===== src/rtl/fifo_pkg.sv =====
// Shared definitions for the FIFO burst reader: FSM encoding and default widths.
package fifo_pkg;

    localparam int DW_DEFAULT = 8;
    localparam int LW_DEFAULT = 8;

    typedef enum logic [1:0] {
        IDLE  = 2'd0,
        READ  = 2'd1,
        FLUSH = 2'd2
    } state_t;

endpackage


===== src/rtl/skid_buf2.sv =====
// Two-entry valid/ready buffer; outputs come straight from registers, so out_ready
// never reaches out_valid/out_data combinationally.
module skid_buf2 #(
    parameter int W = 9
) (
    input  logic         rclk,
    input  logic         reset_r,
    input  logic         in_valid,
    input  logic [W-1:0] in_data,
    output logic         in_ready,
    output logic         out_valid,
    input  logic         out_ready,
    output logic [W-1:0] out_data
);

    logic [W-1:0] mem [2];
    logic         wr_ptr;
    logic         rd_ptr;
    logic [1:0]   count;
    logic         put;
    logic         take;

    assign out_valid = (count != 2'd0);
    assign out_data  = mem[rd_ptr];
    assign take      = out_valid & out_ready;
    // A slot leaving this cycle may be refilled in the same cycle.
    assign in_ready  = (count != 2'd2) | take;
    assign put       = in_valid & in_ready;

    // NOTE: sequential state uses non-blocking (<=) so every flop samples pre-edge values.
    always_ff @(posedge rclk) begin
        if (reset_r) begin
            // NOTE: the storage is reset too, because out_data must read 0 after reset.
            mem[0] <= '0;
            mem[1] <= '0;
            wr_ptr <= 1'b0;
            rd_ptr <= 1'b0;
            count  <= 2'd0;
        end else begin
            if (put) begin
                mem[wr_ptr] <= in_data;
                wr_ptr      <= ~wr_ptr;
            end
            if (take) begin
                rd_ptr <= ~rd_ptr;
            end
            case ({put, take})
                2'b10:   count <= count + 2'd1;
                2'b01:   count <= count - 2'd1;
                default: count <= count;
            endcase
        end
    end

endmodule


===== src/rtl/fifo_reader.sv =====
// Reads a requested number of words from a show-ahead FIFO and streams them
// downstream through a 2-entry buffer, tagging the final word of each burst.
module fifo_reader
    import fifo_pkg::*;
#(
    parameter int DW = DW_DEFAULT,
    parameter int LW = LW_DEFAULT
) (
    input  logic          rclk,
    input  logic          reset_r,
    input  logic          empty,
    input  logic [DW-1:0] rdata,
    output logic          pop,
    input  logic          start,
    input  logic [LW-1:0] len,
    output logic          busy,
    output logic          done,
    output logic          out_valid,
    input  logic          out_ready,
    output logic [DW-1:0] out_data,
    output logic          out_last
);

    state_t        state;
    logic [LW-1:0] remaining;
    logic          done_r;
    logic          buf_ready;
    logic          last_word;

    assign last_word = (remaining == LW'(1));
    assign pop = !reset_r && (state == READ) && !empty && (remaining != '0) && buf_ready;
    assign busy = (state != IDLE);
    assign done = done_r;

    skid_buf2 #(
        .W(DW + 1)
    ) u_buf (
        .rclk      (rclk),
        .reset_r   (reset_r),
        .in_valid  (pop),
        .in_data   ({last_word, rdata}),
        .in_ready  (buf_ready),
        .out_valid (out_valid),
        .out_ready (out_ready),
        .out_data  ({out_last, out_data})
    );

    always_ff @(posedge rclk) begin
        if (reset_r) begin
            state     <= IDLE;
            remaining <= '0;
            done_r    <= 1'b0;
        end else begin
            done_r <= 1'b0;
            case (state)
                IDLE: begin
                    if (start) begin
                        if (len != '0) begin
                            state     <= READ;
                            remaining <= len;
                        end else begin
                            done_r <= 1'b1;
                        end
                    end
                end
                READ: begin
                    if (pop) begin
                        remaining <= remaining - LW'(1);
                        if (last_word) begin
                            state <= FLUSH;
                        end
                    end
                end
                FLUSH: begin
                    // Burst ends only once the tagged word has left the buffer.
                    if (out_valid && out_ready && out_last) begin
                        state  <= IDLE;
                        done_r <= 1'b1;
                    end
                end
                default: state <= IDLE;
            endcase
        end
    end

endmodule


===== config.mk =====
export PLATFORM = ihp-sg13g2
export DESIGN_NAME = fifo_reader
export DESIGN_NICKNAME = d
export VERILOG_FILES = /design/src/rtl/fifo_pkg.sv /design/src/rtl/skid_buf2.sv /design/src/rtl/fifo_reader.sv
export SDC_FILE = /design/constraint.sdc
export NUM_CORES = 1
export LEC_CHECK = 0
export BUFFER_PORTS_ARGS = -buffer_cell sg13g2_buf_2
export CAP_MARGIN = 10
export CELL_PAD_IN_SITES_DETAIL_PLACEMENT = 1
export CELL_PAD_IN_SITES_GLOBAL_PLACEMENT = 1
export CORE_MARGIN = 18
export CORE_UTILIZATION = 48
export DETAILED_ROUTE_END_ITERATION = 8
export PLACE_DENSITY = 0.91
export SYNTH_ARGS = -nofsm -noshare
export SYNTH_HDL_FRONTEND = slang
export SYNTH_HIERARCHICAL = 1
export SYNTH_SLANG_ARGS = --single-unit

===== constraint.sdc =====
create_clock -name rclk -period 4.51 [get_ports rclk]
set_clock_uncertainty 0.2 [all_clocks]
set_input_delay 0.2255 -clock rclk [delete_from_list [all_inputs] [get_ports rclk]]
set_output_delay 0.2255 -clock rclk [all_outputs]
set_load 0.05 [all_outputs]

======== Yosys cells after proc, flatten, opt, wreduce, memory -nomap -nowiden ========
Memories as Yosys holds them, arrays and structs flattened. A register that Yosys moved wholly into a read port is not among the register bits.
Cells that the tools add are included.
operators by class
  reduce and logical (&&, ||, !) cells .... 18
  bitwise operators ....................... 5
  equality and inequality tests ........... 11
  multiplexer cells ....................... 25
  $add $sub $neg .......................... 3
operator list
  operator                                                               count
  8-bit 2-to-1 mux                                                       3
  8-bit case mux with 2 select lines                                     1
  8-bit nonzero test                                                     2
  1-bit 2-to-1 mux                                                       12
  2-bit 2-to-1 mux                                                       5
  2-bit != test, second input constant                                   5
  9-bit 2-to-1 mux                                                       1
  9-bit OR reduction                                                     1
  8-bit by 1-bit equality test with 1-bit output, second input constant  1
  2-bit nonzero test                                                     4
  8-bit by 1-bit subtractor with 8-bit output, second input constant     1
  1-bit logical AND                                                      6
  2-bit case mux with 3 select lines                                     1
  5-bit AND reduction                                                    1
  2-bit by 1-bit equality test with 1-bit output, second input constant  2
  2-bit equality test, second input constant                             2
  2-bit case mux with 2 select lines                                     1
  4-bit AND reduction                                                    1
  2-bit by 1-bit adder with 2-bit output, second input constant          1
  1-bit bitwise AND                                                      2
  1-bit zero test                                                        2
  2-bit zero test                                                        1
  2-bit by 1-bit != test with 1-bit output, second input constant        1
  1-bit NOT                                                              2
  3 further kinds                                                        3
word-level totals
  register bits after elaboration ......... 15
  logic and storage cells ................. 69
  memories kept ........................... 1
  input port bits ......................... 21
  RAM bits ................................ 18
memory list
  memory     words  bits a word  read ports  clocked after Yosys merged registers in  wr ports  line             source
  u_buf.mem  2      9            1           1                                        2         skid_buf2.sv:16  logic [W-1:0] mem [2];

======== Logic depth before layout (Yosys ltp) ========
  word-level depth ........................ 11
  mapped depth ............................ 10

======== Hierarchy ========
The synthesis kept the hierarchy.
by module, submodules not included
  module       instances  area an instance (um^2)  cells an instance  seq. area each (um^2)
  skid_buf2    1          2113.8                   123                1126.7
  fifo_reader  1          1404.3                   96                 538.9

======== Worst setup path before layout ========
No wires, ideal clock.
  kind .................................... reg2reg
  start point ............................. register u_buf.count[1]
  end point ............................... memory u_buf.mem[1][8]
  arrival ................................. 1359 ps
  setup time .............................. 122 ps
  cell stages (with the launch flop) ...... 10
  clock period less this slack ............ 1681 ps
  setup slack ............................. 2829 ps
  cell sequence ........................... dfrbpq_1 nor2b_1 nand2b_1 inv_1 nor4_2 and2_1 o21ai_1 nor3_2 buf_8 mux2_1
RTL lines
  item                    line             source
  start, declared         skid_buf2.sv:19  logic [1:0] count;
  start signal, assigned  skid_buf2.sv:48  2'b10: count <= count + 2'd1;
  start signal, assigned  skid_buf2.sv:49  2'b01: count <= count - 2'd1;
  start signal, assigned  skid_buf2.sv:50  default: count <= count;
  end, declared           skid_buf2.sv:16

==> flow_metrics.tcl <==
set metrics [dict create \
    power_switching_w 0.000133 \
    synth_xor_area_share_pct 0.413 \
    detail-route-antenna-nets 0 \
    numCtsBuffers 9 \
    clk_latency_ns 0.23 \
    path_cells "dlygate4sd3_1, buf_2, nor4_2, and2_1, o21ai_1, nor3_2, buf_1, mux2_1" \
    port_buffers 33 \
    num_tap_cells 0 \
    num_vias 1643 \
    io_pins 34 \
    cts.sinks 34 \
    worstRegToRegCells 9 \
    max_freq_ghz 0.531 \
    clockBufferDepth 2 \
    fin_crit_sh_pct 41.8 \
    r2r-end "u_buf/mem[1][3]" \
    finalWorstPathRequiredPeriod_ns 1.88 \
    synth_area_um2 3520 \
    pwr-share-seq_pct 64.5 \
    synth-simple-area-share_pct 24.6 \
    p_sw_share_pct 20.1 \
    max_stage_delay_ns 0.36 \
    power_leakage_nw 157 \
    floorplan.initialDensity_pct 49.8 \
    drt_iter0_markers 84 \
    drc 0 \
    finalSetupViolations 0 \
    cap_violations 0 \
    setup_tns_ns 0 \
    hold_path_end "state[0]" \
    start_kind "input port" \
    routabilityCongestion 0.473 \
    dp_hpwl_mm 5.14 \
    grt-ovfl-total 0 \
    min_from "start" \
    cts-root-buf "buf_4" \
    area_growth_pct 22.9 \
    synth_compound_area_share_pct 14.5 \
    rsz0062_at_grt "no" \
    grt_max_degree 9 \
    grt_pass1_wl_mm 11.4 \
    crit_required_ns 4.42 \
    ys_seq_elements 34 \
    status "complete, no violations" \
    arrival_ns 1.79 \
    hold_viol_final 0 \
    p_clk_share_pct 23.9 \
    dieArea_um2 14800 \
    comb_power_share_pct 11.6 \
    grt_pass1_vias 1786 \
    postSynthCellCount 219 \
    yosys_warnings 4 \
    cp_slowest_cell "dlygate4sd3_1" \
    clkTransAtPathRegs_ns 0.04 \
    synthMuxAreaShare_pct 6.19 \
    cp-end-kind "flop" \
    final_max_slew_viol_count 0 \
    cts_tree "built" \
    avgViaCountPerCell 5.28 \
    power.density_nw_per_um2 154 \
    ys_top_cells_by_area "dfrbpq_1 (47%), mux2_1 (6.2%), o21ai_1 (5.9%), nor2_1 (5.2%), a21o_1 (4.0%)" \
    synthTopCellsByCount "dfrbpq_1 (34), nor2_1 (25), o21ai_1 (23)" \
    power_report.internal_total_w 0.000530 \
    drive_above_1_share_pct 17.0 \
    finalWirelength_mm 7.02 \
    setup_slack_ns 2.63 \
    antenna_found_initial 0 \
    tightestPinTransition_ns 0.316 \
    die_w_um 122 \
    cp_max_fo 8 \
    slew_headroom_pct 87.4 \
    ir_drop_mv 0.829 \
    whs_path_depth 3 \
    post_drt_wl_per_cell_um 22.6 \
    yosysUniqueCellTypes 32 \
    drv_fanout 0 \
    r2r_start "u_buf/count[1]" \
    nNetsFinal 328 \
    synth_comb_area_leader "simple AND/OR/NAND/NOR gates" \
    hp-class "input port to flop" \
    first_pass_iters 4 \
    path_buf_inv 3 \
    synth-seq-area-share_pct 47.3 \
    critPathKind "input port to flop" \
    antenna_cells 0 \
    yosys.cell_count.top_type "dfrbpq_1" \
    core_area_um2 7070 \
    num_rows 22 \
    h-tree-depth 3 \
    cp_top_family "buffers and inverters" \
    yosysTopAreaCell "dfrbpq_1" \
    grt_use_total_pct 7.13 \
    rrSetupSlack_ns 2.66 \
    pre_cts_slack_ns 2.65 \
    yosys.area.top_type_share_pct 47.3 \
    synth_ff_type "dfrbpq_1" \
    avgSynthCellArea_um2 16.1 \
    fp.dieH_um 122 \
    post_cts_resized 0 \
]
[timing repair]
action                    in CTS  in global routing
hold buffers                   9                  0
setup buffers                  0                  0
hold endpoints to repair      17                  0
[metrics by stage]
stage	cells	area (um2)	hold slack, ns	power [W]	utilization [%]
after floorplan	251	3750	0.0869	0.000484	-
after global placement	287	4010	0.125	0.000502	56.8
after detailed placement	287	4010	0.120	0.000504	56.8
after CTS	311	4320	0.0247	0.000663	61.2
after global routing	311	4320	0.0262	0.000690	61.2
final	311	4320	0.0257	0.000664	61.2
[routing by layer]
layer | vias to the layer above | global-route usage (%) | wire, um
Metal5 | - | 0 | 6
Metal4 | 2 | 0 | 57
Metal1 | 907 | - | -
Metal3 | 17 | 9.65 | 2650
Metal2 | 717 | 20.1 | 4310
[cell type report]
class,count,area [um2]
Timing Repair Buffer,55,541
Clock buffer,9,131
Sequential cell,34,1670
Clock inverter,6,32.7
Fill cell,506,2740
Inverter,18,98.0
Multi-Input combinational cell,155,1610
Tie cell,34,247
[logic make-up after synthesis]
group | count (synthesis)
AND/OR/NAND/NOR | 91
multiplexers | 12
other | 2
buffers and inverters | 28
flip-flops | 34
AO/OA/AOI/OAI | 51
XOR/XNOR | 1
[worst reg2reg max path, stage by stage (launching register included)]
cell	delay (ns)
dfrbpq_1	0.23
nor2b_1	0.11
nand2b_1	0.05
inv_1	0.04
nor4_2	0.19
and2_1	0.20
o21ai_1	0.14
nor3_2	0.12
buf_1	0.24
mux2_1	0.22
[power by group through the flow]
stage	registers, W	logic, W	clock network (W)
2_1_floorplan	0.000431	0.0000523	0
3_3_place_gp	0.000433	0.0000691	0
3_5_place_dp	0.000433	0.0000709	0
4_1_cts	0.000428	0.0000764	0.000158
5_1_grt	0.000429	0.0000867	0.000175
6_report	0.000428	0.0000770	0.000158
[registers in the layout (all words and copies together), names as in the netlist, named ones only]
| name | count |
|---|---|
| u_buf/wr_ptr | 1 |
| state | 2 |
| done | 1 |
| u_buf/mem | 18 |
| u_buf/rd_ptr | 1 |
| remaining | 8 |
| u_buf/count | 2 |
[cells in the final DEF (no fill, tap or decap), drive strengths merged]
cell type | Yosys | final
buf | 10 | 55
dfrbpq | 34 | 34
tiehi | 2 | 34
nor2 | 25 | 25
inv | 18 | 24
o21ai | 23 | 23
nor2b | 15 | 15
nand2 | 15 | 15
a21oi | 14 | 14
mux2 | 12 | 12
a21o | 11 | 11
dlygate4sd3 | 0 | 9
nand2b | 8 | 8
nor4 | 7 | 7
nor3 | 6 | 6
and2 | 4 | 4
or2 | 4 | 4
nand3 | 3 | 3
a22oi | 2 | 2
and4 | 1 | 1
or4 | 1 | 1
nand4 | 1 | 1
or3 | 1 | 1
xor2 | 1 | 1
a221oi | 1 | 1
[how the worst max path moves through the flow]
stage | end | slack (ns) | from | cells past startpoint
6_report | u_buf/mem[1][3] | 2.63 | reset_r | 8
5_1_grt | u_buf/mem[1][3] | 2.49 | reset_r | 8
4_1_cts | u_buf/mem[1][3] | 2.62 | reset_r | 8
3_5_place_dp | u_buf/mem[1][3] | 2.65 | u_buf/count[1] | 9
3_3_place_gp | u_buf/mem[1][4] | 2.77 | u_buf/count[1] | 9
2_1_floorplan | u_buf/mem[1][8] | 2.83 | u_buf/count[1] | 9
(Power assumes the default switching activity.)
